$ cat config.mk
export PLATFORM = ihp-sg13g2
export DESIGN_NAME = imem_loader_flat
export DESIGN_NICKNAME = d
export VERILOG_FILES = /design/src/rtl/mips16_pkg.sv /design/src/rtl/imem_loader_if.sv /design/src/rtl/idle_timer.sv /design/src/rtl/imem_loader.sv /design/src/flat_wrapper.sv
export SDC_FILE = /design/constraint.sdc
export NUM_CORES = 1
export LEC_CHECK = 0
export BUFFER_PORTS_ARGS = -buffer_cell sg13g2_buf_1
export CAP_MARGIN = 20
export CORE_MARGIN = 35
export CORE_UTILIZATION = 55
export CTS_BUF_LIST = sg13g2_buf_16
export CTS_CLUSTER_DIAMETER = 150
export DETAILED_ROUTE_END_ITERATION = 10
export PLACE_DENSITY = 0.77
export SYNTH_ARGS = -nofsm -noshare
export SYNTH_HDL_FRONTEND = slang
export SYNTH_SLANG_ARGS = --single-unit
export TNS_END_PERCENT = 5
$ cat constraint.sdc
create_clock -name clk -period 1.6 [get_ports clk]
set_clock_uncertainty 0.05 [all_clocks]
set_input_delay 0.08 -clock clk [delete_from_list [all_inputs] [get_ports clk]]
set_output_delay 0.08 -clock clk [all_outputs]
set_load 0.05 [all_outputs]
$ cat src/rtl/mips16_pkg.sv
// Shared definitions for the 16-bit MIPS boot path.
// Contents:
//   INST_SIZE       - instruction word width
//   loader_state_e  - states of the instruction-memory loader
//   ERR_*           - loader error codes reported on err_code
//   loader_accepts  - 1 in every state that takes stream bytes
package mips16_pkg;

    localparam int INST_SIZE = 16;

    typedef enum logic [2:0] {
        HDR_HI  = 3'd0,
        HDR_LO  = 3'd1,
        DATA_HI = 3'd2,
        DATA_LO = 3'd3,
        CHECK   = 3'd4,
        DONE    = 3'd5,
        ERROR   = 3'd6
    } loader_state_e;

    localparam logic [1:0] ERR_NONE    = 2'd0;
    localparam logic [1:0] ERR_CSUM    = 2'd1;
    localparam logic [1:0] ERR_LEN     = 2'd2;
    localparam logic [1:0] ERR_TIMEOUT = 2'd3;

    // The terminal states park the stream; everything else consumes bytes.
    function automatic logic loader_accepts(loader_state_e s);
        return (s != DONE) && (s != ERROR);
    endfunction

endpackage

$ cat src/rtl/imem_loader_if.sv
// Byte-stream input and instruction-memory write bus of the loader.
// Signals:
//   in_valid, in_data  - byte offered by the upstream source
//   in_ready           - loader can accept a byte
//   imem_we            - one-cycle write strobe
//   imem_addr          - write address (ADDR_W bits)
//   imem_wdata         - instruction word
// Modports: master = stream source / memory side, slave = loader.
interface imem_loader_if #(
    parameter int ADDR_W = 13
);
    import mips16_pkg::*;

    logic                 in_valid;
    logic [7:0]           in_data;
    logic                 in_ready;
    logic                 imem_we;
    logic [ADDR_W-1:0]    imem_addr;
    logic [INST_SIZE-1:0] imem_wdata;

    modport master (
        output in_valid, in_data,
        input  in_ready, imem_we, imem_addr, imem_wdata
    );

    modport slave (
        input  in_valid, in_data,
        output in_ready, imem_we, imem_addr, imem_wdata
    );

endinterface

$ cat src/rtl/idle_timer.sv
// Saturating idle counter with clear, enable and an expired flag.
// Ports:
//   clk, rst_n  - clock, asynchronous active-low reset
//   clr_i       - clear the count (wins over enable)
//   en_i        - count this cycle
//   expired_o   - count has reached LIMIT (never set when LIMIT is 0)
module idle_timer #(
    parameter int unsigned LIMIT = 1024
) (
    input  logic clk,
    input  logic rst_n,
    input  logic clr_i,
    input  logic en_i,
    output logic expired_o
);
    localparam int unsigned CNT_W = (LIMIT < 2) ? 1 : $clog2(LIMIT + 1);

    logic [CNT_W-1:0] cnt_q;

    assign expired_o = (LIMIT != 0) && (cnt_q == CNT_W'(LIMIT));

    always_ff @(posedge clk or negedge rst_n) begin
        if (!rst_n) begin
            cnt_q <= '0;
        end else if (clr_i) begin
            cnt_q <= '0;
        end else if (en_i && !expired_o) begin
            cnt_q <= cnt_q + CNT_W'(1);
        end
    end

endmodule

$ cat src/rtl/imem_loader.sv
// Boot-time loader: receives a framed byte stream (N hi/lo, N words hi/lo,
// XOR checksum) and writes the words into instruction memory from address 0.
// The core is held in reset until a full frame with a good checksum lands.
// Ports:
//   clk, rst   - clock, asynchronous active-low reset
//   start      - restart a load from DONE or ERROR
//   bus        - stream handshake and imem write bus (slave side)
//   cpu_hold   - 1 keeps the core in reset
//   load_done  - frame loaded and checksum good
//   load_err   - frame failed
//   err_code   - ERR_NONE / ERR_CSUM / ERR_LEN / ERR_TIMEOUT
module imem_loader
    import mips16_pkg::*;
#(
    parameter int          ADDR_W    = 13,
    parameter int          MAX_WORDS = 8192,
    parameter int unsigned TIMEOUT   = 1024
) (
    input  logic              clk,
    input  logic              rst,
    input  logic              start,
    imem_loader_if.slave      bus,
    output logic              cpu_hold,
    output logic              load_done,
    output logic              load_err,
    output logic [1:0]        err_code
);
    localparam logic [16:0] MAX_N = 17'(MAX_WORDS);

    loader_state_e        state_q;
    logic [15:0]          n_q;
    logic [15:0]          idx_q;
    logic [7:0]           hi_q;
    logic [7:0]           acc_q;
    logic                 we_q;
    logic [ADDR_W-1:0]    addr_q;
    logic [INST_SIZE-1:0] wdata_q;
    logic                 hold_q;
    logic                 done_q;
    logic                 err_q;
    logic [1:0]           code_q;

    logic                 accept;
    logic                 active;
    logic                 expired;
    logic                 tmo;
    logic [15:0]          n_d;

    assign bus.in_ready   = loader_accepts(state_q);
    assign accept         = bus.in_valid && bus.in_ready;
    // The timer only runs inside a frame, i.e. after the first header byte.
    assign active         = loader_accepts(state_q) && (state_q != HDR_HI);
    assign tmo            = expired && active;
    assign n_d            = {n_q[15:8], bus.in_data};

    assign bus.imem_we    = we_q;
    assign bus.imem_addr  = addr_q;
    assign bus.imem_wdata = wdata_q;
    assign cpu_hold       = hold_q;
    assign load_done      = done_q;
    assign load_err       = err_q;
    assign err_code       = code_q;

    idle_timer #(
        .LIMIT (TIMEOUT)
    ) u_idle_timer (
        .clk       (clk),
        .rst_n     (rst),
        .clr_i     (accept || !active),
        .en_i      (active),
        .expired_o (expired)
    );

    always_ff @(posedge clk or negedge rst) begin
        if (!rst) begin
            state_q <= HDR_HI;
            n_q     <= '0;
            idx_q   <= '0;
            hi_q    <= '0;
            acc_q   <= '0;
            we_q    <= 1'b0;
            addr_q  <= '0;
            wdata_q <= '0;
            hold_q  <= 1'b1;
            done_q  <= 1'b0;
            err_q   <= 1'b0;
            code_q  <= ERR_NONE;
        end else begin
            we_q <= 1'b0;
            // A timeout discards any byte accepted in the same cycle.
            if (tmo) begin
                state_q <= ERROR;
                err_q   <= 1'b1;
                code_q  <= ERR_TIMEOUT;
            end else begin
                case (state_q)
                    HDR_HI: if (accept) begin
                        n_q[15:8] <= bus.in_data;
                        acc_q     <= acc_q ^ bus.in_data;
                        state_q   <= HDR_LO;
                    end
                    HDR_LO: if (accept) begin
                        n_q[7:0] <= bus.in_data;
                        acc_q    <= acc_q ^ bus.in_data;
                        if ({1'b0, n_d} > MAX_N) begin
                            state_q <= ERROR;
                            err_q   <= 1'b1;
                            code_q  <= ERR_LEN;
                        end else if (n_d == 16'd0) begin
                            state_q <= CHECK;
                        end else begin
                            state_q <= DATA_HI;
                        end
                    end
                    DATA_HI: if (accept) begin
                        hi_q    <= bus.in_data;
                        acc_q   <= acc_q ^ bus.in_data;
                        state_q <= DATA_LO;
                    end
                    DATA_LO: if (accept) begin
                        we_q    <= 1'b1;
                        wdata_q <= {hi_q, bus.in_data};
                        addr_q  <= ADDR_W'(idx_q);
                        idx_q   <= idx_q + 16'd1;
                        acc_q   <= acc_q ^ bus.in_data;
                        state_q <= (idx_q == n_q - 16'd1) ? CHECK : DATA_HI;
                    end
                    CHECK: if (accept) begin
                        if (bus.in_data == acc_q) begin
                            state_q <= DONE;
                            done_q  <= 1'b1;
                            hold_q  <= 1'b0;
                        end else begin
                            state_q <= ERROR;
                            err_q   <= 1'b1;
                            code_q  <= ERR_CSUM;
                        end
                    end
                    DONE, ERROR: if (start) begin
                        state_q <= HDR_HI;
                        n_q     <= '0;
                        idx_q   <= '0;
                        acc_q   <= '0;
                        hold_q  <= 1'b1;
                        done_q  <= 1'b0;
                        err_q   <= 1'b0;
                        code_q  <= ERR_NONE;
                    end
                    default: state_q <= ERROR;
                endcase
            end
        end
    end

endmodule

$ cat src/flat_wrapper.sv
// flat-port wrapper written by rule: the top's interface ports become plain ports
module imem_loader_flat import mips16_pkg::*;
#(
    parameter int          ADDR_W    = 13,
    parameter int          MAX_WORDS = 8192,
    parameter int unsigned TIMEOUT   = 1024
)
  (clk, rst, start, cpu_hold, load_done, load_err, err_code, bus_in_valid, bus_in_data, bus_in_ready, bus_imem_we, bus_imem_addr, bus_imem_wdata);
  imem_loader_if #(.ADDR_W(ADDR_W)) bus_i ();
  input  logic clk;
  input  logic rst;
  input  logic start;
  output logic cpu_hold;
  output logic load_done;
  output logic load_err;
  output logic [1:0] err_code;
  input wire logic [$bits(bus_i.in_valid)-1:0] bus_in_valid;
  input wire logic [$bits(bus_i.in_data)-1:0] bus_in_data;
  output wire logic [$bits(bus_i.in_ready)-1:0] bus_in_ready;
  output wire logic [$bits(bus_i.imem_we)-1:0] bus_imem_we;
  output wire logic [$bits(bus_i.imem_addr)-1:0] bus_imem_addr;
  output wire logic [$bits(bus_i.imem_wdata)-1:0] bus_imem_wdata;
  assign bus_i.in_valid = bus_in_valid;
  assign bus_i.in_data = bus_in_data;
  assign bus_in_ready = bus_i.in_ready;
  assign bus_imem_we = bus_i.imem_we;
  assign bus_imem_addr = bus_i.imem_addr;
  assign bus_imem_wdata = bus_i.imem_wdata;
  imem_loader #(.ADDR_W(ADDR_W), .MAX_WORDS(MAX_WORDS), .TIMEOUT(TIMEOUT)) u_core (.clk(clk), .rst(rst), .start(start), .bus(bus_i), .cpu_hold(cpu_hold), .load_done(load_done), .load_err(load_err), .err_code(err_code));
endmodule
---- Word level (Yosys, flattened, before mapping) ----
Cells that the tools add are included.
word-level totals
  bits in registers ....................... 97
  input bits .............................. 12
  logic and storage cells ................. 122
operators by class
  $add $sub $neg .......................... 3
  $lt $le $gt $ge ......................... 1
  equal/unequal tests ..................... 26
  muxes and demuxes ....................... 47
  bitwise logic cells ..................... 2
  reduce and logical (&&, ||, !) cells .... 29
operators by type and width
  kind                                                             count
  case mux 8 bit (2 select lines)                                  3
  2-to-1 mux 16 bit                                                2
  case mux 16 bit (2 select lines)                                 1
  2-to-1 mux 3 bit                                                 10
  2-to-1 mux 8 bit                                                 3
  2-to-1 mux 11 bit                                                2
  inequality test 3 x 1 -> 1 bit, second input constant            6
  case mux 3 bit (6 select lines)                                  1
  adder 16 x 1 -> 16 bit, second input constant                    1
  equality test 16 bit                                             1
  greater-than comparator 16 x 14 -> 1 bit, second input constant  1
  logical NOT 16 bit                                               1
  AND reduction 4 bit                                              4
  subtractor 16 x 1 -> 16 bit, second input constant               1
  2-to-1 mux 1 bit                                                 14
  2-to-1 mux 2 bit                                                 7
  inequality test 2 x 1 -> 1 bit, second input constant            6
  AND reduction 6 bit                                              2
  nonzero test 2 bit                                               6
  adder 11 x 1 -> 11 bit, second input constant                    1
  equality test 11 bit, second input constant                      1
  equality test 3 bit, second input constant                       3
  equality test 8 bit                                              1
  XOR 8 bit                                                        1
  other kinds (19)                                                 29

---- Depth between registers and ports, before layout ----
Gate-level depths: netlist of run 1.
  depth in word-level cells ............... 6
  gate-level depth with buffers ........... 9

---- By module ----
Synthesis of run 1 repeated with hierarchy kept, for this count alone.
second synthesis, totals
  cells, all modules ...................... 558
  area total of the unflattened synthesis .. 9969.9 sq um
modules (own cells, without submodules)
  module       instances  cells an instance  area an instance (sq um)  sequential area each (sq um)
  imem_loader  1          501                8981.0                    4213.0
  idle_timer   1          57                 988.8                     538.9

---- Least setup slack after synthesis of run 1 ----
No wires, ideal clock.
  path type ............................... reg2reg
  from .................................... register u_core.state_q[2]
  to ...................................... register u_core.idx_q[15]
  setup time .............................. 0.122 ns
  arrival ................................. 1.309 ns
  slack ................................... 0.119 ns
  cell stages (with the launch flop) ...... 9
  buffers on the path ..................... 2
  period minus slack after synthesis ...... 1.481 ns
  path through ............................ dfrbpq_1 buf_8 nand3b_1 nor3_2 nand4_1 or3_1 buf_4 nor4_2 mux2_1
on the way
  longest elaborated chain between the ends .. 6
  elaborated cells between the ends (all ways) .. 17
RTL lines
  what                                                                         RTL line            source
  from (decl)                                                                  imem_loader.sv:30   loader_state_e state_q;
  from (signal assigned)                                                       imem_loader.sv:126  state_q <= (idx_q == n_q - 16'd1) ? CHECK : DATA_HI;
  parallel branches: the longest is 6 deep, another holds AND reduction 4 bit  -
  to (signal assigned)                                                         imem_loader.sv:124  idx_q <= idx_q + 16'd1;
  to (decl)                                                                    imem_loader.sv:32   logic [15:0] idx_q;
Parallel ways; which one is timed is not known.
A chain may end at the register's enable or synchronous reset.

---- Worst setup path after layout of run 1 ----
  from .................................... register u_core.u_idle_timer.cnt_q[5]
  to ...................................... register u_core.hi_q[6]
on the way
  longest elaborated chain between the ends .. 4
RTL lines
  what                                  RTL line            source
  from (decl)                           idle_timer.sv:18    logic [CNT_W-1:0] cnt_q;
  from (signal assigned)                idle_timer.sv:28    cnt_q <= cnt_q + CNT_W'(1);
  equality test 11 bit                  idle_timer.sv:20    assign expired_o = (LIMIT != 0) && (cnt_q == CNT_W'(LIMIT));
  logical AND 1 bit                     imem_loader.sv:53   assign tmo = expired && active;
  inverter 1 bit (no source line)       -
  AND reduction 3 bit (no source line)  -
  to (signal assigned)                  imem_loader.sv:116  hi_q <= bus.in_data;
  to (decl)                             imem_loader.sv:33   logic [7:0] hi_q;
No other way between the ends.

==> out/summary.md, run 1 <==
* result of the run: finished with violations
* failing checks: max-fanout violations
* root buf cell: buf_16
* fill cell total of the finished layout: 733
* overall overflow remaining after global route: 0
* remaining antenna violation count: 0
* Hold Slack: 0.0998 ns
* Required @ worst endpoint: 1.64 ns
* crit share post-route: 96.5%
* wire length of the first global-routing pass: 28.0 mm
* portion of synthesized cell area occupied by the leading cell type: 50.3%
* RSZ-0062 raised after global routing: true
* cells after synthesis: 547
* part of the Yosys area used for sequential elements: 50.3%
* number of global-route vias before repair: 4172
* class of the tightest hold or removal check: input port to flop
* Switching Share: 29.1%
* chip width: 201 µm
* total power density per cell area: 907 mW/mm²
* Metal3 layer usage reported by global route: 8.93%
* total nets after synthesis: 559
* clock tree sinks: 97
* clock tree from TritonCTS: done
* share of layout cells above drive strength 1: 7.09%
* Row Count: 33
* maximum number of pins on one net before global-route repair: 17
* critical path start-end classification: flop to flop
* Top-Level Pins: 48
* total die area: 0.0404 mm²
* count leader, synth: dfrbpq_1
* most numerous cell types in the synthesized netlist: dfrbpq_1 (97), mux2_1 (51), nor2_1 (42), buf_1 (34), o21ai_1 (34)
* number of warnings printed during yosys synthesis: 1
* minimum setup slack among reg-to-reg paths: 0.06 ns
* multiplexer share of the synthesized area: 9.80%
* routed vias/inst: 6.42
* category of the worst setup path launch point: flop
* insertion delay to the later sink of the worst-skew pair: 0.22 ns
* final routed wirelength across all metal layers: 18.2 mm
* Leak: 410 nW
* initial standard-cell utilization of the core: 58.0%
* Final setup violation count: 0
* number of pins with negative max-slew slack in the final report: 0
* leading post-synthesis cells by cell area: dfrbpq_1 (50%), mux2_1 (9.8%), xnor2_1 (3.5%)
* sequential fraction of design power: 47.1%
* cell accounting for the most synthesized area: dfrbpq_1
* TritonRoute pass-1 iters: 5
* capturing element type of the critical path: flop
* Compound-Gate Fraction of Synth Area: 8.86%
* Clock Path Buffers: 2
* Tapcells: 0
* worst slack, placed: -0.0101 ns
* final critical-path setup slack: 0.0567 ns
* Reg2Reg Depth: 6
* endpoint arrival time on the critical path: 1.59 ns
* dominant combinational cell family by area after synthesis: simple AND/OR/NAND/NOR gates
* initial antenna violation count: 0
* combinational share of power: 29.6%
* largest fanout on the critical path: 8
* busiest metal layer after global routing: Metal2
* DRC Markers: 0
* violation count after the first detailed-route iteration: 335
* GRT Metal2 Usage: 16.0%
* reported net switching power: 2.90 mW
* Core Footprint: 0.0163 mm²
* Clock power frac: 23.3%
* max-fanout violation count: 1
* global placer's final weighted congestion: 0.496
* Most used DFF post-synth: dfrbpq_1
* number of buffer cells added on primary ports: 47
* area of the mapped netlist: 0.00944 mm²
* xor/xnor share of the synthesized area: 5.69%
* number of inserted diodes: 0
* clock-pin transition on the worst setup and hold timing paths: 0.03 ns
* H-tree lvl count: 4
* number of vias after detailed routing: 4256
* vertical die dimension: 201 µm
* routed len/inst: 27.4 µm
* Simple-Gate Fraction of Synth Area: 19.3%
* average cell area after synthesis: 17.3 µm²
* Max Freq: 0.648 GHz
* CTS buffer count: 17
* peak supply drop: 14.4 mV
* minimum clock period: 1.54 ns
* internal power component: 7.07 mW
* relative slew slack: 73.1%
* Hold Path Cell Cnt: 3
* total track usage: 6.05%
* FF+latch count, synth: 97
* number of max-capacitance violations reported: 0
* NumNets Final: 662
* signed area change from the synthesized netlist to the final layout: 16.4%
* final hold viol count: 0
* half-perimeter wire length after placement: 13.7 mm
* slew at the pin with the worst max-slew slack: 0.674 ns
* Metal4 global-route usage: 0.0110%
* number of distinct library cell variants in the gate-level netlist after synthesis: 34
==> kinds of logic (layout without fill, tap and decap cells) <==
kind of cell | count (synthesis) | after routing
xor gates and xnor gates | 37 | 37
buffers and inverters | 79 | 195
and+or+nand+nor | 198 | 198
DFF | 97 | 97
AOI/OAI and AO/OA | 85 | 85
muxes | 51 | 51
==> stage by stage <==
step	utilization (%)	total power [mW]	area (µm²)	std cells	TNS (ns)
final	67.4	9.97	11000	663	0
after global placement	61.5	7.51	10000	626	0
after global routing	67.4	10.4	11000	663	-0.136
after CTS	66.7	9.95	10900	659	0
after detailed placement	61.5	7.59	10000	626	-0.0101
after floorplan	-	6.80	9440	547	0
==> sequential cells by signal, indices dropped and copies added (netlist names), 2 cells and up <==
| register | flops |
|---|---|
| u_core.acc_q | 8 |
| u_core.bus.imem_addr | 13 |
| u_core.bus.imem_wdata | 16 |
| u_core.err_code | 2 |
| u_core.hi_q | 8 |
| u_core.idx_q | 16 |
| u_core.n_q | 16 |
| u_core.state_q | 3 |
| u_core.u_idle_timer.cnt_q | 11 |
==> worst max-delay path: stages (launching register included) <==
cell and delay [ns]:
dfrbpq_1 0.22, nor4_2 0.07, buf_1 0.07, nand4_1 0.06
buf_2 0.13, nand4_1 0.56, mux2_1 0.26
==> layout by cell type (no fill, tap or decap), drive strengths merged, types with 5 or more instances in the layout <==
cell and count:
a21o 6, a21oi 29, a22oi 12, and2 13, and4 5, buf 146
dfrbpq 97, inv 49, mux2 51, nand2 32, nand2b 8, nand3 16
nand4 11, nor2 43, nor2b 21, nor3 22, nor4 12, o21ai 34
xnor2 23, xor2 14
==> worst paths after layout <==
| path | end | start |
|---|---|---|
| max | u_core.hi_q[6] | u_core.u_idle_timer.cnt_q[5] |
| min reg2reg | u_core.bus.imem_addr[7] | u_core.bus.imem_addr[7] |
| min in group asynchronous | u_core.state_q[2] | rst |
| max reg2reg | u_core.hi_q[6] | u_core.u_idle_timer.cnt_q[5] |
| min | u_core.idx_q[3] | bus_in_valid |
| max in group asynchronous | u_core.acc_q[7] | rst |
==> cell type report <==
type / instances / area [µm²] / share of cell area, %
inverters: 34 / 192 / 1.75
multi-input cells: 371 / 4190 / 38.1
clock buffers: 17 / 771 / 7.02
flip-flops and latches: 97 / 4750 / 43.3
repair buffers: 129 / 994 / 9.05
clock inverters: 15 / 81.6 / 0.743
==> power groups by stage <==
stage | logic, mW | registers, mW | clock network (mW)
after floorplan | 1.75 | 5.06 | 0
after global placement | 2.84 | 4.67 | 0
after detailed placement | 2.90 | 4.69 | 0
after CTS | 2.93 | 4.67 | 2.34
after global routing | 3.20 | 4.75 | 2.43
final | 2.95 | 4.69 | 2.32
==> metal layers <==
metal | vias to the layer above | routed length [µm]
Metal5 | - | 42
Metal4 | 4 | 915
Metal3 | 142 | 7740
Metal2 | 1941 | 9450
Metal1 | 2169 | -
==> timing repair <==
action	CTS	global route
endpoints found under the setup margin	4	57
hold endpoints to repair	0	0
pin swaps	1	6
gates resized for setup	0	14
hold buffers	0	0
setup buffers	1	4
Power figures use the tool's default switching activity.
==> run 2: changes to the inputs <==
--- a/config.mk
+++ b/config.mk
@@ -7,13 +7,16 @@
 export LEC_CHECK = 0
 export BUFFER_PORTS_ARGS = -buffer_cell sg13g2_buf_1
 export CAP_MARGIN = 20
+export CELL_PAD_IN_SITES_DETAIL_PLACEMENT = 1
+export CELL_PAD_IN_SITES_GLOBAL_PLACEMENT = 1
 export CORE_MARGIN = 35
-export CORE_UTILIZATION = 55
+export CORE_UTILIZATION = 48
 export CTS_BUF_LIST = sg13g2_buf_16
 export CTS_CLUSTER_DIAMETER = 150
 export DETAILED_ROUTE_END_ITERATION = 10
-export PLACE_DENSITY = 0.77
+export HOLD_SLACK_MARGIN = 0.06
+export PLACE_DENSITY_LB_ADDON = 0.1
 export SYNTH_ARGS = -nofsm -noshare
 export SYNTH_HDL_FRONTEND = slang
 export SYNTH_SLANG_ARGS = --single-unit
-export TNS_END_PERCENT = 5
+export TNS_END_PERCENT = 30
==> out/summary.md, run 2 (synthesis results as in run 1) <==
* Reg2Reg Depth: 6, unchanged
* total die area: 0.0442 mm², was 0.0404 mm²
* total track usage: 5.92%, was 6.05%
* initial antenna violation count: 0, unchanged
* global placer's final weighted congestion: 0.514, was 0.496
* Routed Metal3 length: 8.52 mm, was 7.74 mm
* library cell contributing the largest single delay on the critical path: nand4_1, unchanged
* category of the worst setup path launch point: flop, unchanged
* minimum clock period: 1.53 ns, was 1.54 ns
* most common cell after layout, fill and taps aside: buf_1, unchanged
* Switching Share: 29.2%, was 29.1%
* number of pins with negative max-slew slack in the final report: 0, unchanged
* capturing instance or port of the critical path: u_core.hi_q[3], was u_core.hi_q[6]
* number of inserted diodes: 0, unchanged
* Tapcells: 0, unchanged
* final hold viol count: 0, unchanged
* Metal2 wire length: 10.8 mm, was 9.45 mm
* class of the tightest hold or removal check: input port to flop, unchanged
* delay of the slowest critical-path stage: 0.61 ns, was 0.56 ns
* maximum number of pins on one net before global-route repair: 17, unchanged
* largest fanout on the critical path: 8, unchanged
* failing checks: max-fanout violations, unchanged
* critical path start-end classification: flop to flop, unchanged
* Critical R2R Launch: u_core.u_idle_timer.cnt_q[5], unchanged
* Hold Slack: 0.0873 ns, was 0.0998 ns
* total negative setup slack: 0 ns, unchanged
* final design area excluding fillers: 0.0110 mm², about the same
* final critical-path setup slack: 0.0655 ns, was 0.0567 ns
* Leak: 504 nW, was 410 nW
* slew at the pin with the worst max-slew slack: 0.747 ns, was 0.674 ns
* Row Count: 36, was 33
* FF-to-FF End: u_core.hi_q[3], was u_core.hi_q[6]
* instance count on the critical path: 6, unchanged
* TritonRoute pass-1 iters: 4, was 5
* wire length of the first global-routing pass: 30.8 mm, was 28.0 mm
* capturing element type of the critical path: flop, unchanged
* initial standard-cell utilization of the core: 49.5%, was 58.0%
* reported net switching power: 2.93 mW, was 2.90 mW
* DRC Markers: 0, unchanged
* clock tree from TritonCTS: done, unchanged
* internal power component: 7.09 mW, was 7.07 mW
* highest-count cells in the layout ignoring fill and taps: buf_1 (117), dfrbpq_1 (95), mux2_1 (51), was buf_1 (116), dfrbpq_1 (96), mux2_1 (51)
* Max Freq: 0.652 GHz, was 0.648 GHz
* total instance count after detailed placement: 631, was 626
* total power draw: 10.0 mW, was 9.97 mW
* number of buffer cells added on primary ports: 47, unchanged
* remaining antenna violation count: 0, unchanged
* worst slack, placed: 0.0190 ns, was -0.0101 ns
* sequential fraction of design power: 46.5%, was 47.1%
* NumNets Final: 665, was 662
* number of global-route vias before repair: 4458, was 4172
* chip width: 210 µm, was 201 µm
* CTS buffer count: 17, unchanged
* signed area change from the synthesized netlist to the final layout: 16.6%, was 16.4%
* Core Footprint: 0.0191 mm², was 0.0163 mm²
* sequence of cells on the critical path: nor4_2 > buf_2 > nand4_1 > buf_1 > nand4_1 > mux2_1, was nor4_2 > buf_1 > nand4_1 > buf_2 > nand4_1 > mux2_1
* crit share post-route: 95.9%, was 96.5%
* dominant delay contributor by cell family on the critical path: simple AND/OR/NAND/NOR gates, unchanged
* total power density per cell area: 911 mW/mm², was 907 mW/mm²
* relative slew slack: 70.2%, was 73.1%
* Final setup violation count: 0, unchanged
* vertical die dimension: 210 µm, was 201 µm
* share of layout cells above drive strength 1: 7.66%, was 7.09%
* overall overflow remaining after global route: 0, unchanged
* Clock Path Buffers: 2, unchanged
* insertion delay to the later sink of the worst-skew pair: 0.22 ns, about the same
* result of the run: finished with violations, unchanged
* RSZ-0062 raised after global routing: true, unchanged
* routed vias/inst: 6.20, was 6.42
* number of vias after detailed routing: 4128, was 4256
* dpl cell area: 0.0100 mm², about the same
* violation count after the first detailed-route iteration: 214, was 335
* Crit path buffers/inverters: 2, unchanged
* Clock power frac: 23.3%, about the same
* WL Metal4: 228 µm, was 915 µm
* number of max-capacitance violations reported: 0, unchanged
* Required @ worst endpoint: 1.64 ns, about the same
* final std cells w/o fill: 666, was 663
* routed len/inst: 29.3 µm, was 27.4 µm
* Top-Level Pins: 48, unchanged
* final routed wirelength across all metal layers: 19.5 mm, was 18.2 mm
* half-perimeter wire length after placement: 15.1 mm, was 13.7 mm
* endpoint arrival time on the critical path: 1.58 ns, was 1.59 ns
* peak supply drop: 6.19 mV, was 14.4 mV
* max-fanout violation count: 1, unchanged
* root buf cell: buf_16, unchanged
* minimum setup slack among reg-to-reg paths: 0.07 ns, was 0.06 ns
* clock tree sinks: 97, unchanged
* H-tree lvl count: 4, unchanged
* crit path from: u_core.u_idle_timer.cnt_q[5], unchanged
* Finished Core Util: 57.7%, was 67.4%
* Critical Path Most Common Cell: nand4_1, unchanged
* combinational share of power: 30.2%, was 29.6%
* clock-pin transition on the worst setup and hold timing paths: 0.03 ns, about the same
## run 2: how the worst min path moves through the flow
stage / startpoint / to / cells past startpoint
floorplan: rst / u_core.acc_q[0] / 0
detailed placement: u_core.load_err / u_core.load_err / 2
CTS: bus_in_data[7] / u_core.hi_q[7] / 2
finish: bus_in_data[7] / u_core.hi_q[7] / 2
global placement: u_core.load_err / u_core.load_err / 2
global route: bus_in_data[7] / u_core.hi_q[7] / 2
## run 2: power groups by stage
stage | clock (mW) | sequential [mW] | combinational [mW]
6_report | 2.33 | 4.66 | 3.02
5_1_grt | 2.46 | 4.73 | 3.32
4_1_cts | 2.38 | 4.66 | 3.01
3_5_place_dp | 0 | 4.69 | 2.98
3_3_place_gp | 0 | 4.66 | 2.90
2_1_floorplan | 0 | 5.06 | 1.75
## run 2: worst reg2reg max path, stage by stage, from the launching register on
cell,delay (ns)
dfrbpq_2,0.21
nor4_2,0.05
buf_2,0.08
nand4_1,0.07
buf_1,0.09
nand4_1,0.61
mux2_1,0.26
## run 2: area by class of cell
type                            instances  area (µm²)
Fill cell                            1245        8070
Sequential cell                        97        4760
Multi-Input combinational cell        371        4190
Timing Repair Buffer                  132        1010
Clock buffer                           17         771
Inverter                               34         192
Clock inverter                         15        81.6
## run 2: per-layer routing
| layer | GRT usage [%] | vias to the layer above | part of all wire (%) |
|---|---|---|---|
| Metal5 | 0 | - | 0 |
| Metal4 | 0 | 0 | 1.2 |
| Metal3 | 9.33 | 37 | 44 |
| Metal2 | 14.9 | 1918 | 55 |
| Metal1 | - | 2173 | - |
## run 2: repair_timing
action,in CTS,in global routing
setup endpoints to repair,2,68
hold buffers,0,0
hold endpoints to repair,0,0
gates resized for setup,2,21
pin swaps,0,3
setup buffers,0,3
==> run 3: changes to the inputs <==
--- a/config.mk
+++ b/config.mk
@@ -15,7 +15,7 @@
 export CTS_CLUSTER_DIAMETER = 150
 export DETAILED_ROUTE_END_ITERATION = 10
 export HOLD_SLACK_MARGIN = 0.06
-export PLACE_DENSITY_LB_ADDON = 0.1
+export PLACE_DENSITY = 0.79
 export SYNTH_ARGS = -nofsm -noshare
 export SYNTH_HDL_FRONTEND = slang
 export SYNTH_SLANG_ARGS = --single-unit
==> out/summary.md, run 3 (synthesis results as in run 1) <==
* final std cells w/o fill: 658, was 666
* Max Freq: 0.638 GHz, was 0.652 GHz
* RSZ-0062 raised after global routing: true, unchanged
* final routed wirelength across all metal layers: 21.3 mm, was 19.5 mm
* number of inserted diodes: 0, unchanged
* Tapcells: 0, unchanged
* minimum clock period: 1.57 ns, was 1.53 ns
* Switching Share: 29.9%, was 29.2%
* category of the worst setup path launch point: flop, unchanged
* DRC Markers: 0, unchanged
* CTS buffer count: 17, unchanged
* crit path from: u_core.state_q[1], was u_core.u_idle_timer.cnt_q[5]
* initial antenna violation count: 0, unchanged
* failing checks: max-fanout violations, unchanged
* Clock Path Buffers: 2, unchanged
* H-tree lvl count: 4, unchanged
* internal power component: 7.07 mW, was 7.09 mW
* routed vias/inst: 6.56, was 6.20
* FF-to-FF End: u_core.idx_q[1], was u_core.hi_q[3]
* final hold viol count: 0, unchanged
* final critical-path setup slack: 0.0316 ns, was 0.0655 ns
* chip width: 210 µm, unchanged
* signed area change from the synthesized netlist to the final layout: 16.4%, was 16.6%
* critical path start-end classification: flop to flop, unchanged
* wire length of the first global-routing pass: 32.8 mm, was 30.8 mm
* half-perimeter wire length after placement: 15.4 mm, was 15.1 mm
* largest fanout on the critical path: 8, unchanged
* result of the run: finished with violations, unchanged
* Clock power frac: 23.2%, was 23.3%
* number of pins with negative max-slew slack in the final report: 0, unchanged
* total die area: 0.0442 mm², unchanged
* Routed Metal3 length: 8.61 mm, was 8.52 mm
* total power density per cell area: 918 mW/mm², was 911 mW/mm²
* class of the tightest hold or removal check: input port to flop, unchanged
* sequence of cells on the critical path: buf_1 > nand4_1 > buf_2 > buf_2 > nor2_1 > xnor2_1 > nor2_1, was nor4_2 > buf_2 > nand4_1 > buf_1 > nand4_1 > mux2_1
* crit share post-route: 98.0%, was 95.9%
* insertion delay to the later sink of the worst-skew pair: 0.22 ns, about the same
* slew at the pin with the worst max-slew slack: 0.277 ns, was 0.747 ns
* delay of the slowest critical-path stage: 0.29 ns, was 0.61 ns
* root buf cell: buf_16, unchanged
* vertical die dimension: 210 µm, unchanged
* dominant delay contributor by cell family on the critical path: buffers and inverters, was simple AND/OR/NAND/NOR gates
* worst slack, placed: -0.0196 ns, was 0.0190 ns
* hold-critical path endpoint: u_core.acc_q[7], was u_core.hi_q[7]
* number of max-capacitance violations reported: 0, unchanged
* library cell contributing the largest single delay on the critical path: nand4_1, unchanged
* number of global-route vias before repair: 4528, was 4458
* Reg2Reg Depth: 7, was 6
* total instance count after detailed placement: 622, was 631
* violation count after the first detailed-route iteration: 304, was 214
* Leak: 510 nW, was 504 nW
* Required @ worst endpoint: 1.65 ns, was 1.64 ns
* sequential fraction of design power: 46.6%, was 46.5%
* Metal2 wire length: 11.8 mm, was 10.8 mm
* fill cell total of the finished layout: 1208, was 1245
* Core Footprint: 0.0191 mm², unchanged
* most common cell after layout, fill and taps aside: buf_1, unchanged
* Final setup violation count: 0, unchanged
* TritonRoute pass-1 iters: 4, unchanged
* share of layout cells above drive strength 1: 8.21%, was 7.66%
* maximum number of pins on one net before global-route repair: 17, unchanged
* clock tree sinks: 97, unchanged
* minimum setup slack among reg-to-reg paths: 0.03 ns, was 0.07 ns
* total track usage: 6.29%, was 5.92%
* remaining antenna violation count: 0, unchanged
* NumNets Final: 657, was 665
* endpoint arrival time on the critical path: 1.61 ns, was 1.58 ns
* overall overflow remaining after global route: 0, unchanged
* Crit path buffers/inverters: 3, was 2
* capturing element type of the critical path: flop, unchanged
* combinational share of power: 30.2%, about the same
* Top-Level Pins: 48, unchanged
* number of vias after detailed routing: 4315, was 4128
* reported net switching power: 3.01 mW, was 2.93 mW
* initial standard-cell utilization of the core: 49.5%, unchanged
* clock tree from TritonCTS: done, unchanged
* peak supply drop: 6.74 mV, was 6.19 mV
* relative slew slack: 88.9%, was 70.2%
* routed len/inst: 32.4 µm, was 29.3 µm
* WL Metal4: 878 µm, was 228 µm
* Hold Path Cell Cnt: 4, was 2
* Row Count: 36, unchanged
* max-fanout violation count: 1, unchanged
* highest-count cells in the layout ignoring fill and taps: buf_1 (108), dfrbpq_1 (95), mux2_1 (51), was buf_1 (117), dfrbpq_1 (95), mux2_1 (51)
* hold path startpoint: bus_in_data[7], unchanged
* Critical R2R Launch: u_core.state_q[1], was u_core.u_idle_timer.cnt_q[5]
* clock-pin transition on the worst setup and hold timing paths: 0.03 ns, about the same
* global placer's final weighted congestion: 0.515, was 0.514
* number of buffer cells added on primary ports: 47, unchanged
* top metal layer carrying routed signals: Metal4, unchanged
## run 3: changes by cell type in the layout (fill, tap and decap cells not counted), sizes merged
cell	change
buf	-8
## run 3: layer usage
metal / up-vias / track usage, %
Metal5: - / 0
Metal4: 0 / 0.126
Metal3: 113 / 9.15
Metal2: 2042 / 16.6
Metal1: 2160 / -
## run 3: worst max path at each step
stage | cells after the start | to | slack [ns]
2_1_floorplan | 8 | u_core.idx_q[15] | 0.12
5_1_grt | 9 | u_core.idx_q[10] | -0.03
6_report | 7 | u_core.idx_q[1] | 0.03
3_5_place_dp | 7 | u_core.bus.imem_wdata[9] | -0.02
4_1_cts | 6 | u_core.hi_q[1] | 0.005
3_3_place_gp | 6 | u_core.idx_q[15] | 0.05
## run 3: power by group through the flow
| stage | Sequential [mW] | Combinational (mW) | Clock [mW] |
|---|---|---|---|
| 2_1_floorplan | 5.06 | 1.75 | 0 |
| 3_3_place_gp | 4.67 | 2.86 | 0 |
| 3_5_place_dp | 4.70 | 2.96 | 0 |
| 4_1_cts | 4.70 | 3.02 | 2.36 |
| 5_1_grt | 4.77 | 3.32 | 2.45 |
| 6_report | 4.70 | 3.04 | 2.34 |
## run 3: cell type report
type	count	area, µm²	area share, %
repair buffers	124	980	8.92
clock inverters	15	81.6	0.743
inverters	34	194	1.77
multi-input cells	371	4200	38.3
clock buffers	17	771	7.02
flip-flops and latches	97	4760	43.3
## run 3: metrics by stage
step	cell area (µm²)	power, mW	utilization, %	hold WS [ns]	TNS, ns
2_1_floorplan	9440	6.80	-	0.127	0
3_3_place_gp	10000	7.53	52.4	0.220	0
3_5_place_dp	10000	7.66	52.4	0.225	-0.122
4_1_cts	10900	10.1	57.0	0.0937	0
5_1_grt	11000	10.5	57.6	0.123	-0.166
6_report	11000	10.1	57.6	0.109	0
## run 3: timing repair
action,4_1_cts,5_1_grt
endpoints found under the setup margin,13,44
pin swaps,1,5
hold buffers,0,0
setup buffers,0,4
hold endpoints to repair,0,0
resized for setup,5,14
## run 3: worst reg2reg max path: stages, from the launching register on
cell      delay (ns)
dfrbpq_1        0.19
buf_1           0.19
nand4_1         0.29
buf_2           0.20
buf_2           0.14
nor2_1          0.17
xnor2_1         0.16
nor2_1          0.06
